`config.mk`:
```
export PLATFORM = asap7
export DESIGN_NAME = hazard_controller
export DESIGN_NICKNAME = d
export VERILOG_FILES = /design/src/rtl/hazard_controller.sv
export SDC_FILE = /design/constraint.sdc
export NUM_CORES = 1
export LEC_CHECK = 0
export ABC_AREA = 0
export BUFFER_PORTS_ARGS = -buffer_cell BUFx2_ASAP7_75t_R
export CAP_MARGIN = 20
export CORE_ASPECT_RATIO = 1.4
export CORE_MARGIN = 1
export CORE_UTILIZATION = 45
export CORNER = WC
export CTS_BUF_LIST = BUFx16f_ASAP7_75t_R
export DETAILED_ROUTE_END_ITERATION = 8
export GPL_TIMING_DRIVEN = 1
export PLACE_DENSITY_LB_ADDON = 0.12
export SLEW_MARGIN = 5
export SYNTH_ARGS = -nofsm -noshare
export SYNTH_HDL_FRONTEND = slang
export SYNTH_SLANG_ARGS = --single-unit
```
`constraint.sdc`:
```
# times in ps, capacitances in fF
create_clock -name clk -period 650 [get_ports clk]
set_clock_uncertainty 10 [all_clocks]
set_input_delay 130 -clock clk [delete_from_list [all_inputs] [get_ports clk]]
set_output_delay 130 -clock clk [all_outputs]
set_load 1 [all_outputs]
```
`src/rtl/hazard_controller.sv`:
```
// Pipeline sequencer for the 5-stage core: shadow scoreboard, stall/squash/freeze control,
// EX operand-forwarding selects and saturating debug counters.
module hazard_controller #(
  parameter int CNT_W    = 16,
  parameter int XLEN_IDX = 5
) (
  input  logic                clk,
  input  logic                reset,
  input  logic                de_valid,
  input  logic [XLEN_IDX-1:0] de_rs1,
  input  logic [XLEN_IDX-1:0] de_rs2,
  input  logic                de_rs1_used,
  input  logic                de_rs2_used,
  input  logic [XLEN_IDX-1:0] de_rd,
  input  logic                de_reg_write,
  input  logic                de_mem_read,
  input  logic                br_taken,
  input  logic                mem_busy,
  output logic                pc_write,
  output logic                de_ld,
  output logic                de_flush,
  output logic                ex_ld,
  output logic                ex_flush,
  output logic [1:0]          rs1_sel,
  output logic [1:0]          rs2_sel,
  output logic [CNT_W-1:0]    stall_cnt,
  output logic [CNT_W-1:0]    flush_cnt,
  output logic [CNT_W-1:0]    busy_cnt
);

  typedef enum logic [2:0] {
    ACT_RESET,
    ACT_FREEZE,
    ACT_SQUASH,
    ACT_STALL,
    ACT_NORMAL
  } action_e;

  localparam logic [1:0] SEL_RF  = 2'd0;
  localparam logic [1:0] SEL_MEM = 2'd1;
  localparam logic [1:0] SEL_WB  = 2'd2;

  // Shadow scoreboard: what currently sits in the EX and MEM pipeline registers.
  logic                ex_valid;
  logic [XLEN_IDX-1:0] ex_rd;
  logic                ex_reg_write;
  logic                ex_mem_read;
  logic                mem_valid;
  logic [XLEN_IDX-1:0] mem_rd;
  logic                mem_reg_write;

  logic                ex_hit1;
  logic                ex_hit2;
  logic                mem_hit1;
  logic                mem_hit2;
  logic                load_use;
  logic                advance;
  action_e             action;
  logic [1:0]          rs1_sel_next;
  logic [1:0]          rs2_sel_next;

  function automatic logic slot_hit(
    input logic                valid,
    input logic                reg_write,
    input logic [XLEN_IDX-1:0] rd,
    input logic [XLEN_IDX-1:0] rs,
    input logic                used
  );
    return valid && reg_write && used && (rd == rs) && (rs != '0);
  endfunction

  assign ex_hit1  = slot_hit(ex_valid,  ex_reg_write,  ex_rd,  de_rs1, de_rs1_used);
  assign ex_hit2  = slot_hit(ex_valid,  ex_reg_write,  ex_rd,  de_rs2, de_rs2_used);
  assign mem_hit1 = slot_hit(mem_valid, mem_reg_write, mem_rd, de_rs1, de_rs1_used);
  assign mem_hit2 = slot_hit(mem_valid, mem_reg_write, mem_rd, de_rs2, de_rs2_used);

  assign load_use = de_valid && ex_mem_read && (ex_hit1 || ex_hit2);

  always_comb begin
    action = ACT_NORMAL;
    if (reset)         action = ACT_RESET;
    else if (mem_busy) action = ACT_FREEZE;
    else if (br_taken) action = ACT_SQUASH;
    else if (load_use) action = ACT_STALL;
  end

  always_comb begin
    pc_write = 1'b0;
    de_ld    = 1'b0;
    de_flush = 1'b0;
    ex_ld    = 1'b0;
    ex_flush = 1'b0;
    case (action)
      ACT_RESET: begin
        de_flush = 1'b1;
        ex_flush = 1'b1;
      end
      ACT_FREEZE: begin
      end
      ACT_SQUASH: begin
        pc_write = 1'b1;
        de_ld    = 1'b1;
        de_flush = 1'b1;
        ex_ld    = 1'b1;
        ex_flush = 1'b1;
      end
      ACT_STALL: begin
        ex_ld    = 1'b1;
        ex_flush = 1'b1;
      end
      default: begin
        pc_write = 1'b1;
        de_ld    = 1'b1;
        ex_ld    = 1'b1;
      end
    endcase
  end

  // Only a normal cycle moves the DE instruction into EX; squash and stall insert a bubble.
  assign advance = (action == ACT_NORMAL);

  always_comb begin
    rs1_sel_next = SEL_RF;
    rs2_sel_next = SEL_RF;
    if (advance && de_valid) begin
      if (ex_hit1)       rs1_sel_next = SEL_MEM;
      else if (mem_hit1) rs1_sel_next = SEL_WB;
      if (ex_hit2)       rs2_sel_next = SEL_MEM;
      else if (mem_hit2) rs2_sel_next = SEL_WB;
    end
  end

  always_ff @(posedge clk) begin
    if (reset) begin
      ex_valid      <= 1'b0;
      ex_rd         <= '0;
      ex_reg_write  <= 1'b0;
      ex_mem_read   <= 1'b0;
      mem_valid     <= 1'b0;
      mem_rd        <= '0;
      mem_reg_write <= 1'b0;
      rs1_sel       <= SEL_RF;
      rs2_sel       <= SEL_RF;
    end else if (action != ACT_FREEZE) begin
      mem_valid     <= ex_valid;
      mem_rd        <= ex_rd;
      mem_reg_write <= ex_reg_write;
      if (advance) begin
        ex_valid     <= de_valid;
        ex_rd        <= de_rd;
        ex_reg_write <= de_reg_write;
        ex_mem_read  <= de_mem_read;
      end else begin
        ex_valid     <= 1'b0;
        ex_rd        <= '0;
        ex_reg_write <= 1'b0;
        ex_mem_read  <= 1'b0;
      end
      rs1_sel <= rs1_sel_next;
      rs2_sel <= rs2_sel_next;
    end
  end

  // Event counters stop at all-ones so a long debug run never reads back as a small count.
  always_ff @(posedge clk) begin
    if (reset) begin
      stall_cnt <= '0;
      flush_cnt <= '0;
      busy_cnt  <= '0;
    end else begin
      if (action == ACT_STALL && stall_cnt != '1)  stall_cnt <= stall_cnt + CNT_W'(1);
      if (action == ACT_SQUASH && flush_cnt != '1) flush_cnt <= flush_cnt + CNT_W'(1);
      if (action == ACT_FREEZE && busy_cnt != '1)  busy_cnt  <= busy_cnt + CNT_W'(1);
    end
  end

endmodule

```
==> out/summary.log, run 1 <==
INFO  setup_path     r2r-end=stall_cnt[14]
INFO  route          dr.first_iter.drc_count=74
INFO  clocking       clock-root-buffer=BUFx16f_ASAP7_75t_R
INFO  route          m3WireLength=501um
INFO  yosys          yosysTopAreaCellShare=36.9%
INFO  setup_path     crit_path_top_delay_cell=DFFHQNx1_ASAP7_75t_R
INFO  global_route   gr-usage-m3=15.2%
INFO  setup_path     worst_ep_required_time=510ps
INFO  yosys          library_cell_occupying_the_most_area_in_the_post_synthesis_netlist=DFFHQNx1_ASAP7_75t_R
INFO  global_route   grt_max_degree=54
INFO  timing         hold_viol=0
INFO  clocking       worst_skew_pair.late_latency=65ps
INFO  layout         nFillCells=638
INFO  setup_path     worst_path_most_repeated_cell=OA21x2_ASAP7_75t_R
INFO  global_route   use_m2=15.3%
INFO  layout         post_route_cells_drive_above_1_share=37.9%
INFO  layout         mostFrequentLayoutCell=BUFx2_ASAP7_75t_R
INFO  place          gp_congestion=0.517
INFO  global_route   gr-usage-all-layers=7.56%
INFO  clocking       path_clk_slew=15ps
INFO  layout         final_cell_mix=BUFx2_ASAP7_75t_R, DFFHQNx1_ASAP7_75t_R, INVx1_ASAP7_75t_R
INFO  yosys          synth_top_flop_cell=DFFHQNx1_ASAP7_75t_R
INFO  setup_path     worstPathArrival=487ps
INFO  worst_hold_path timing.hold.worst.start=rs2_sel[1]
INFO  setup_path     crit_type=flop to output port
INFO  floorplanning  fp-row-count=47
INFO  floorplanning  die_area=165um2
INFO  yosys          synthesis.nets=438
INFO  setup_path     worstReg2RegStart=stall_cnt[1]
INFO  pwr            power.static_leakage=812nW
INFO  worst_hold_path timing.hold.worst_endpoint=rs2_sel[1]
INFO  route          dr_wl_m4=83um
INFO  setup_path     critical_path_buf_inv_count=1
INFO  route          drt_m2_wl=374um
INFO  global_route   grt_pass1_wl=1630um
INFO  setup_path     worst_path_max_stage_delay=94ps
INFO  global_route   grt_overflow=0
INFO  timing         maxClockFrequency=1590MHz
INFO  clocking       post-cts-setup-buffers=0
INFO  layout         layout.area.seq=19.5um2
INFO  yosys          yosysSeqAreaShare=36.9%
INFO  setup_path     timing.critical_path.to_type=output port
INFO  route          final_antenna_net_count=0
INFO  layout         fin_area=62.0um2
INFO  worst_hold_path min_delay_path_depth=1
INFO  route          detailedRoute.firstPassIterationCount=3
INFO  timing         tns=0ps
INFO  setup_path     cell_class_contributing_the_biggest_share_of_worst_path_delay=simple AND/OR/NAND/NOR gates
INFO  setup_path     crit_path_start_kind=flop
INFO  layout         synthToLayoutAreaGrowth=17.1%
INFO  pwr            worst_ir_drop_vdd=1.34mV
INFO  yosys          synth-seq-cells=67
INFO  worst_hold_path min_delay_path_class=flop to flop
INFO  global_route   globalRoutem4Util=3.67%
INFO  setup_path     worst-r2r-cell-count=7
INFO  global_route   top_usage_layer=M2
INFO  setup_path     crit_path_cell_trace=XOR2x2 > AND4x1 > AND5x2 > OA21x2 > NAND2x1 > OA21x2 > BUFx2
INFO  floorplanning  boundary_pins=81
INFO  timing         final-setup-viol-count=0
INFO  floorplanning  fp.dieW=11.2um
INFO  place          dp_hpwl=754um
INFO  yosys          async_flop_share=0%
INFO  timing         worst-slew-pin-transition=179ps
INFO  timing         rsz_0062_raised_after_global_routing=no
INFO  timing         slew-limit-headroom=44.0%
INFO  clocking       post_cts_hold_buffer_count=0
INFO  place          buffer_ports.inserted=80
INFO  pwr            power.density=3780nW/um2
INFO  route          via_count=3,688
INFO  yosys          synth.lib_cells_used.distinct=34
INFO  yosys          yosysWarnings=1
INFO  setup_path     reg2reg_slack=139ps
INFO  layout         number_of_nets_at_the_end_of_the_flow=496
INFO  floorplanning  initial_utilization=45.7%
INFO  setup_path     critical_path.max_fanout=6
INFO  outcome        status=complete, no violations
INFO  clocking       cts.sink_count=67
INFO  layout         antenna_cells=0
INFO  clocking       cts_made_buffers=9
INFO  route          drc=0
INFO  clocking       post_cts_resized=0
INFO  yosys          post_synth_instance_area=52.9um2
INFO  route          routedWlPerCell=1.75um
INFO  job            maxCapViolCount=0
INFO  timing         period_share=96.5%
INFO  yosys          synth.avg_cell_area=0.128um2
INFO  clocking       cts_tree=done
INFO  timing         final_max_slew_viol_count=0
INFO  global_route   grt_pass1_vias=3,539
INFO  timing         finalCriticalPeriod=627ps
INFO  route          post_drt_via_cell_ratio=6.46
INFO  floorplanning  core=116um2
INFO  yosys          ys_top_cells_by_area=DFFHQNx1_ASAP7_75t_R, XNOR2x2_ASAP7_75t_R, INVx1_ASAP7_75t_R
INFO  clocking       ctsLongestPathBuffers=2
INFO  route          finalWirelength=999um
INFO  place          dpl_cell_area=58.7um2
INFO  yosys          synth_cells=414
INFO  layout         multi_input_area=27.4um2
INFO  clocking       ctsHtreeMaxLevel=3
INFO  floorplanning  die_h=14.8um
## power breakdown
| group | total (W) | internal, W | switching (W) |
|---|---|---|---|
| registers | 0.000101 | 0.0000988 | 0.00000163 |
| logic | 0.0000164 | 0.00000845 | 0.00000734 |
| clock network | 0.000117 | 0.0000759 | 0.0000414 |
## sequential cells by signal (all words and copies together), names as in the netlist
name	cells
busy_cnt	16
ex_mem_read	1
ex_rd	5
ex_reg_write	1
ex_valid	1
flush_cnt	16
mem_rd	5
mem_reg_write	1
mem_valid	1
rs1_sel	2
rs2_sel	2
stall_cnt	16
## synthesized netlist by cell type (all sizes together), types with 7 or more instances
cell	number
OR5	9
INV	63
OR3	31
NAND2	22
AND2	17
OR4	18
XOR2	10
NOR2	14
OA211	15
DFFHQN	67
XNOR2	22
BUF	38
OR2	7
AND3	15
OAI21	14
AO21	11
AO32	10
## per-stage QoR
stage                     worst slack [ps]  util (%)  instances  hold slack [ps]  power [W]
after detailed placement              32.7      50.7        555             68.9   0.000119
after floorplan                       85.9         -        414             64.4   0.000116
after global placement                37.2      50.7        555             67.2   0.000119
after global routing                  9.41      53.5        571             71.5   0.000240
final                                 23.0      53.5        571             70.7   0.000234
after CTS                             23.3      53.5        571             70.6   0.000236
## worst max path at each step
stage,startpoint,to,slack [ps],cells after the start
finish,ex_rd[3],de_ld,23,7
global route,ex_rd[3],de_ld,9,7
CTS,ex_rd[3],de_ld,23,7
floorplan,de_rs2[0],pc_write,86,7
detailed placement,de_rs1[3],de_ld,33,8
global placement,de_rs1[2],de_ld,37,8
## cells by family after synthesis
kind of cell              count (synthesis)  synth area share (%)
AOI/OAI and AO/OA                        69                  15.2
xor gates and xnor gates                 32                  9.76
buffers and inverters                   101                  11.2
DFF                                      67                  36.9
and+or+nand+nor                         145                  26.9
## cell type report
cell class | instances | area share, %
Clock inverter | 7 | 0.612
Multi-Input combinational cell | 246 | 44.3
Clock buffer | 9 | 4.66
Sequential cell | 67 | 31.5
Timing Repair Buffer | 85 | 10.0
Tap cell | 94 | 4.42
Inverter | 63 | 4.47
## layer usage
metal,share of wire [%],vias up
M1,-,1500
M2,37,1964
M3,50,182
M4,8.3,42
M5,3.8,0
M6,0,0
M7,0,-
Power figures use the tool's default switching activity.
==> run 2: changes to the inputs <==
--- a/config.mk
+++ b/config.mk
@@ -10,9 +10,11 @@
 export CAP_MARGIN = 20
 export CORE_ASPECT_RATIO = 1.4
 export CORE_MARGIN = 1
-export CORE_UTILIZATION = 45
+export CORE_UTILIZATION = 35
 export CORNER = WC
 export CTS_BUF_LIST = BUFx16f_ASAP7_75t_R
+export CTS_CLUSTER_DIAMETER = 5
+export CTS_CLUSTER_SIZE = 24
 export DETAILED_ROUTE_END_ITERATION = 8
 export GPL_TIMING_DRIVEN = 1
 export PLACE_DENSITY_LB_ADDON = 0.12
==> run 2 against run 1 <==
  * Critical endpoint unchanged
  * Sequential power hardly changed
  * Combinational power hardly changed
  * Sequential share of layout area is 0.21 points lower
  * Worst hold slack worse by 3.8 ps
==> out/summary.log, run 2 (synthesis gave the netlist of run 1 again) <==
INFO  layout         mostFrequentLayoutCell=BUFx2_ASAP7_75t_R
INFO  layout         post_route_cells_drive_above_1_share=37.9% [-0.079 points]
INFO  setup_path     r2r-end=stall_cnt[14]
INFO  floorplanning  initial_utilization=35.8% [-9.8 points]
INFO  layout         layout.area.seq=19.5um2 [unchanged]
INFO  global_route   gr-usage-all-layers=6.38% [-1.2 points]
INFO  layout         nFillCells=799 [+25%]
INFO  route          dr.first_iter.drc_count=66 [-11%]
INFO  timing         worst-slew-pin-transition=184ps [+5.28 ps]
INFO  layout         multi_input_area=27.4um2 [unchanged]
INFO  worst_hold_path timing.hold.worst.start=rs2_sel[1]
INFO  setup_path     crit_type=flop to output port
INFO  layout         antenna_cells=0 [unchanged]
INFO  setup_path     worstReg2RegStart=stall_cnt[1]
INFO  clocking       post_cts_resized=0 [unchanged]
INFO  floorplanning  die_area=205um2 [+24%]
INFO  layout         final_cell_mix=BUFx2_ASAP7_75t_R, DFFHQNx1_ASAP7_75t_R, INVx1_ASAP7_75t_R
INFO  place          buffer_ports.inserted=80 [unchanged]
INFO  floorplanning  die_h=16.5um [+12%]
INFO  setup_path     worst_path_most_repeated_cell=OA21x2_ASAP7_75t_R
INFO  setup_path     worst_path_max_stage_delay=95ps [about the same]
INFO  setup_path     crit_path_start_kind=flop
INFO  layout         number_of_nets_at_the_end_of_the_flow=497 [+0.20%]
INFO  clocking       post_cts_hold_buffer_count=0 [unchanged]
INFO  timing         tns=0ps [unchanged]
INFO  setup_path     worstPathArrival=478ps [-9 ps]
INFO  setup_path     reg2reg_slack=133ps [-6 ps]
INFO  clocking       cts_tree=done
INFO  outcome        status=complete, no violations
INFO  setup_path     cell_class_contributing_the_biggest_share_of_worst_path_delay=simple AND/OR/NAND/NOR gates
INFO  global_route   grt_overflow=0 [unchanged]
INFO  setup_path     crit_path_cell_trace=XOR2x2 > AND4x1 > AND5x2 > OA21x2 > NAND2x1 > OA21x2 > BUFx2
INFO  global_route   grt_pass1_wl=1690um [+3.8%]
INFO  route          routedWlPerCell=1.82um [+3.8%]
INFO  layout         biggestRegsByFlops=busy_cnt x16, flush_cnt x16, stall_cnt x16
INFO  clocking       cts_made_buffers=9 [unchanged]
INFO  setup_path     worst_ep_required_time=510ps [about the same]
INFO  clocking       post-cts-setup-buffers=0 [unchanged]
INFO  pwr            power.density=3770nW/um2 [-0.40%]
INFO  worst_hold_path timing.hold.worst_endpoint=rs2_sel[1]
INFO  global_route   grt_max_degree=54 [unchanged]
INFO  timing         rsz_0062_raised_after_global_routing=no
INFO  place          placedCellCount=568 [+2.3%]
INFO  route          dr_wl_m4=80um [-3.6%]
INFO  route          via_count=3,684 [-0.11%]
INFO  timing         final-setup-viol-count=0 [unchanged]
INFO  setup_path     crit_path_top_delay_cell=DFFHQNx1_ASAP7_75t_R
INFO  setup_path     worst-r2r-cell-count=7 [unchanged]
INFO  layout         final_cells=584 [+2.3%]
INFO  layout         synthToLayoutAreaGrowth=17.9%
INFO  place          gp_congestion=0.498 [-3.7%]
INFO  clocking       clock-root-buffer=BUFx16f_ASAP7_75t_R
INFO  pwr            worst_ir_drop_vdd=1.58mV [+18%]
INFO  clocking       worst_skew_pair.late_latency=65ps [about the same]
INFO  worst_hold_path min_delay_path_depth=1 [unchanged]
INFO  route          post_drt_via_cell_ratio=6.31 [-2.3%]
INFO  floorplanning  core=148um2 [+27%]
INFO  clocking       path_clk_slew=15ps [about the same]
INFO  route          detailedRoute.firstPassIterationCount=4 [+1]
INFO  place          pre_cts_slack=45.6ps [+12.9 ps]
INFO  route          drc=0 [unchanged]
INFO  timing         final_max_slew_viol_count=0 [unchanged]
INFO  route          finalWirelength=1060um [+6.2%]
INFO  clocking       ctsHtreeMaxLevel=3 [unchanged]
INFO  floorplanning  fp.dieW=12.4um [+11%]
INFO  floorplanning  boundary_pins=81 [unchanged]
INFO  timing         maxClockFrequency=1620MHz [+1.5%]
INFO  setup_path     worstSetupPathDepth=7 [unchanged]
INFO  route          drt_m2_wl=407um [+8.8%]
INFO  route          final_antenna_net_count=0 [unchanged]
INFO  setup_path     critical_path.max_fanout=4 [-2]
INFO  clocking       ctsLongestPathBuffers=2 [unchanged]
INFO  clocking       cts.sink_count=67 [unchanged]
INFO  route          m3WireLength=528um [+5.4%]
INFO  timing         finalCriticalPeriod=618ps [-9.17 ps]
INFO  timing         slew-limit-headroom=42.4% [-1.6 points]
INFO  place          dp_hpwl=792um [+5.0%]
INFO  global_route   grt_pass1_vias=3,623 [+2.4%]
INFO  setup_path     timing.critical_path.to_type=output port
INFO  timing         finalWorstSetupSlack=32.1ps [+9.17 ps]
INFO  job            maxCapViolCount=0 [unchanged]
INFO  timing         hold_viol=0 [unchanged]
INFO  worst_hold_path min_delay_path_class=flop to flop
INFO  floorplanning  fp-row-count=53 [+13%]
INFO  pwr            power.static_leakage=814nW [+0.27%]
INFO  timing         fin_worst_hold_slack=66.9ps [-3.80 ps]
INFO  timing         period_share=95.1% [-1.4 points]
INFO  setup_path     critical_path_buf_inv_count=1 [unchanged]
## run 2: cell types whose count changed in the layout (fill, tap and decap cells not counted)
cell / before / now
INVx3_ASAP7_75t_R: 0 / 1
INVx2_ASAP7_75t_R: 6 / 4
INVx1_ASAP7_75t_R: 64 / 65
BUFx2_ASAP7_75t_R: 84 / 85
## run 2: report_power, final
group,switching [W],internal (W),total [W]
registers,0.00000164,0.0000988,0.000101
logic,0.00000736,0.00000847,0.0000164
clock network,0.0000419,0.0000760,0.000118
## run 2: area by class of cell
| type | count | area share, % |
|---|---|---|
| Inverter | 63 | 4.44 |
| Clock inverter | 7 | 0.608 |
| Sequential cell | 67 | 31.3 |
| Clock buffer | 9 | 4.63 |
| Timing Repair Buffer | 86 | 10.1 |
| Multi-Input combinational cell | 246 | 44.0 |
| Tap cell | 106 | 4.96 |
## run 2: routing by layer
metal	part of all wire (%)	track usage, %	vias to the layer above
M5	4.1	2.76	0
M7	0	0	-
M4	7.5	2.36	48
M6	0	0	0
M3	50	13.2	151
M2	38	12.8	1985
M1	-	-	1500
## run 2: worst max path at each step
stage,startpoint,endpoint
after global placement,de_rs2[0],de_ld
after floorplan,de_rs2[0],pc_write
after CTS,ex_rd[0],de_ld
final,ex_rd[0],de_ld
after detailed placement,de_rs2[0],de_ld
after global routing,ex_rd[0],pc_write
## run 2: worst register-to-register path: stages, from the launching register on
cell	delay (ps)
DFFHQNx1_ASAP7_75t_R	101
OR3x1_ASAP7_75t_R	86
OR4x1_ASAP7_75t_R	80
BUFx2_ASAP7_75t_R	55
OR3x1_ASAP7_75t_R	55
OR5x1_ASAP7_75t_R	77
OAI21x1_ASAP7_75t_R	23
AOI21x1_ASAP7_75t_R	19
## run 2: per-stage QoR
stage	utilization (%)	area, um2	total power (W)
2_1_floorplan	-	52.9	0.000116
3_3_place_gp	40.0	59.1	0.000119
3_5_place_dp	40.0	59.1	0.000119
4_1_cts	42.3	62.4	0.000237
5_1_grt	42.3	62.4	0.000242
6_report	42.3	62.4	0.000235
==> run 3: changes to the inputs <==
--- a/config.mk
+++ b/config.mk
@@ -17,7 +17,6 @@
 export CTS_CLUSTER_SIZE = 24
 export DETAILED_ROUTE_END_ITERATION = 8
 export GPL_TIMING_DRIVEN = 1
-export PLACE_DENSITY_LB_ADDON = 0.12
 export SLEW_MARGIN = 5
 export SYNTH_ARGS = -nofsm -noshare
 export SYNTH_HDL_FRONTEND = slang
==> constraint.sdc (replaced) <==
# times in ps, capacitances in fF
create_clock -name clk -period 650 [get_ports clk]
set_clock_uncertainty 10 [all_clocks]
set_input_delay 130 -clock clk [delete_from_list [all_inputs] [get_ports clk]]
set_output_delay 130 -clock clk [all_outputs]
set_load 5 [all_outputs]
==> run 3 against run 2 <==
  * Final area increased by 1.0%
  * Die area unchanged
  * Critical path depth unchanged
  * Worst hold slack improved by 3.5 ps
  * Register-to-register slack got worse by 17 ps
  * Non-clock buffer count unchanged
  * Clock-buffer cell count increased by 2
  * Largest power group unchanged
  * Via count about the same
==> out/summary.log, run 3 (synthesis gave the netlist of run 1 again) <==
INFO  global_route   grt_pass1_vias=3,627 [+0.11%]
INFO  timing         finalCriticalPeriod=619ps [+1.02 ps]
INFO  timing         tns=0ps [unchanged]
INFO  global_route   globalRoutem4Util=2.66% [+0.30 points]
INFO  layout         multi_input_area=27.4um2 [unchanged]
INFO  floorplanning  fp.dieW=12.4um [unchanged]
INFO  pwr            power.static_leakage=829nW [+1.9%]
INFO  setup_path     worst_path_max_stage_delay=98ps [+2 ps]
INFO  layout         mostFrequentLayoutCell=BUFx2_ASAP7_75t_R
INFO  floorplanning  boundary_pins=81 [unchanged]
INFO  pwr            power.density=4060nW/um2 [+7.8%]
INFO  setup_path     worst_ep_required_time=510ps [about the same]
INFO  route          drc=0 [unchanged]
INFO  global_route   use_m2=13.1% [+0.29 points]
INFO  place          dp_hpwl=804um [+1.5%]
INFO  pwr            sw_power=0.0000551W [+8.4%]
INFO  timing         final-setup-viol-count=0 [unchanged]
INFO  place          placedCellCount=568 [unchanged]
INFO  setup_path     worst_path_most_repeated_cell=OA21x2_ASAP7_75t_R
INFO  job            maxCapViolCount=0 [unchanged]
INFO  timing         hold_viol=0 [unchanged]
INFO  clocking       post_cts_resized=0 [unchanged]
INFO  clocking       clock-root-buffer=BUFx16f_ASAP7_75t_R
INFO  place          pre_cts_slack=42.8ps [-2.72 ps]
INFO  timing         worst-slew-pin-transition=185ps [+0.913 ps]
INFO  clocking       cts.sink_count=67 [unchanged]
INFO  clocking       cts_made_buffers=9 [unchanged]
INFO  setup_path     critical_path_buf_inv_count=1 [unchanged]
INFO  pwr            worst_ir_drop_vdd=1.72mV [+8.9%]
INFO  timing         final_max_slew_viol_count=0 [unchanged]
INFO  pwr            swShare=21.5% [-0.11 points]
INFO  global_route   gr-usage-all-layers=6.30% [-0.080 points]
INFO  route          detailedRoute.firstPassIterationCount=4 [unchanged]
INFO  floorplanning  fp-row-count=53 [unchanged]
INFO  place          buffer_ports.inserted=80 [unchanged]
INFO  layout         layout.area.seq=19.5um2 [unchanged]
INFO  setup_path     critical_path.max_fanout=4 [unchanged]
INFO  layout         final_util=42.7% [+0.42 points]
INFO  layout         antenna_cells=0 [unchanged]
INFO  global_route   grt_overflow=0 [unchanged]
INFO  setup_path     crit_path_top_delay_cell=DFFHQNx1_ASAP7_75t_R
INFO  setup_path     worstPathArrival=479ps [about the same]
INFO  clocking       worst_skew_pair.late_latency=65ps [about the same]
INFO  timing         finalWorstSetupSlack=31.1ps [-1.02 ps]
INFO  route          routedWlPerCell=1.79um [-1.4%]
INFO  layout         synthToLayoutAreaGrowth=19.1%
INFO  layout         biggestRegsByFlops=busy_cnt x16, flush_cnt x16, stall_cnt x16
INFO  route          post_drt_via_cell_ratio=6.30 [about the same]
INFO  outcome        status=complete, no violations
INFO  floorplanning  initial_utilization=35.8% [unchanged]
INFO  setup_path     timing.critical_path.to_type=output port
INFO  pwr            cell_internal_pwr=0.000200W [+9.1%]
INFO  place          gp_congestion=0.523 [+5.0%]
INFO  timing         period_share=95.2% [+0.16 points]
INFO  clocking       post-cts-setup-buffers=0 [unchanged]
INFO  clocking       post_cts_hold_buffer_count=0 [unchanged]
INFO  clocking       cts_tree=done
INFO  layout         number_of_nets_at_the_end_of_the_flow=497 [unchanged]
INFO  global_route   top_usage_layer=M2
INFO  global_route   grt_pass1_wl=1690um [unchanged]
INFO  pwr            clockPowerShare=53.8% [+3.6 points]
INFO  pwr            totalPowerFinal=0.000256W [+8.9%]
INFO  layout         final_cell_mix=BUFx2_ASAP7_75t_R, DFFHQNx1_ASAP7_75t_R, INVx1_ASAP7_75t_R
INFO  timing         rsz_0062_raised_after_global_routing=no
INFO  route          finalWirelength=1050um [-1.4%]
INFO  route          via_count=3,682 [-0.054%]
INFO  setup_path     crit_path_cell_trace=XOR2x2 > AND4x1 > AND5x2 > OA21x2 > NAND2x1 > OA21x2 > BUFx2
INFO  worst_hold_path min_delay_path_class=flop to flop
INFO  floorplanning  die_area=205um2 [unchanged]
INFO  global_route   grt_max_degree=54 [unchanged]
INFO  pwr            combPwrFrac=6.9% [about the same]
INFO  layout         final_cells=584 [unchanged]
INFO  setup_path     crit_path_start_kind=flop
INFO  layout         nFillCells=763 [-4.5%]
INFO  setup_path     cell_class_contributing_the_biggest_share_of_worst_path_delay=simple AND/OR/NAND/NOR gates
INFO  route          dr.first_iter.drc_count=56 [-15%]
INFO  floorplanning  die_h=16.5um [unchanged]
INFO  setup_path     crit_type=flop to output port
INFO  pwr            pwr-share-seq=39.3% [-3.5 points]
INFO  timing         slew-limit-headroom=42.1% [-0.29 points]
INFO  global_route   gr-usage-m3=12.8% [-0.36 points]
INFO  clocking       path_clk_slew=16ps [about the same]
INFO  timing         maxClockFrequency=1620MHz [-0.16%]
INFO  layout         post_route_cells_drive_above_1_share=38.5% [+0.63 points]
INFO  clocking       ctsHtreeMaxLevel=3 [unchanged]
INFO  clocking       ctsLongestPathBuffers=2 [unchanged]
INFO  route          final_antenna_net_count=0 [unchanged]
INFO  floorplanning  core=148um2 [unchanged]
-- run 3: changes by cell type in the layout (fill, tap and decap cells not counted), sizes merged --
cell  delta
BUF      +2
INV      -2
-- run 3: through the flow --
step	instance area (um2)	hold WS, ps
after floorplan	52.9	64.4
after global placement	59.1	66.9
after detailed placement	59.1	67.9
after CTS	63.0	69.7
after global routing	63.0	74.0
final	63.0	70.4
-- run 3: power by group through the flow --
stage	Sequential [W]	Clock, W	Combinational [W]
finish	0.000101	0.000138	0.0000177
global route	0.000101	0.000142	0.0000185
CTS	0.000101	0.000139	0.0000178
detailed placement	0.000103	0	0.0000178
global placement	0.000103	0	0.0000175
floorplan	0.000103	0	0.0000142
-- run 3: final cells by class --
class	instances	area share, %
multi-input cells	246	43.5
flip-flops and latches	67	31.0
repair buffers	86	9.97
clock buffers	11	5.60
well taps	106	4.91
inverters	63	4.40
clock inverters	5	0.579
-- run 3: worst paths after layout --
kind / start / to / slack, ps / cells after the start
max: ex_rd[3] / pc_write / 31 / 7
min: rs1_sel[1] / rs1_sel[1] / 70 / 1
max reg2reg: stall_cnt[1] / stall_cnt[14] / 115 / 7
min reg2reg: rs1_sel[1] / rs1_sel[1] / 70 / 1
-- run 3: per-layer routing --
layer  vias to the layer above  routed length (um)
M7                           -                   0
M6                           0                   0
M5                           0                  32
M4                          45                  86
M3                         148                 530
M2                        1988                 398
M1                        1501                   -
-- run 3: worst register-to-register path, delay by kind of cell (launching register included) --
kind,cells,stage delay [ps]
and+or+nand+nor,4,313
DFF,1,102
buffers and inverters,1,57
AOI/OAI and AO/OA,2,42
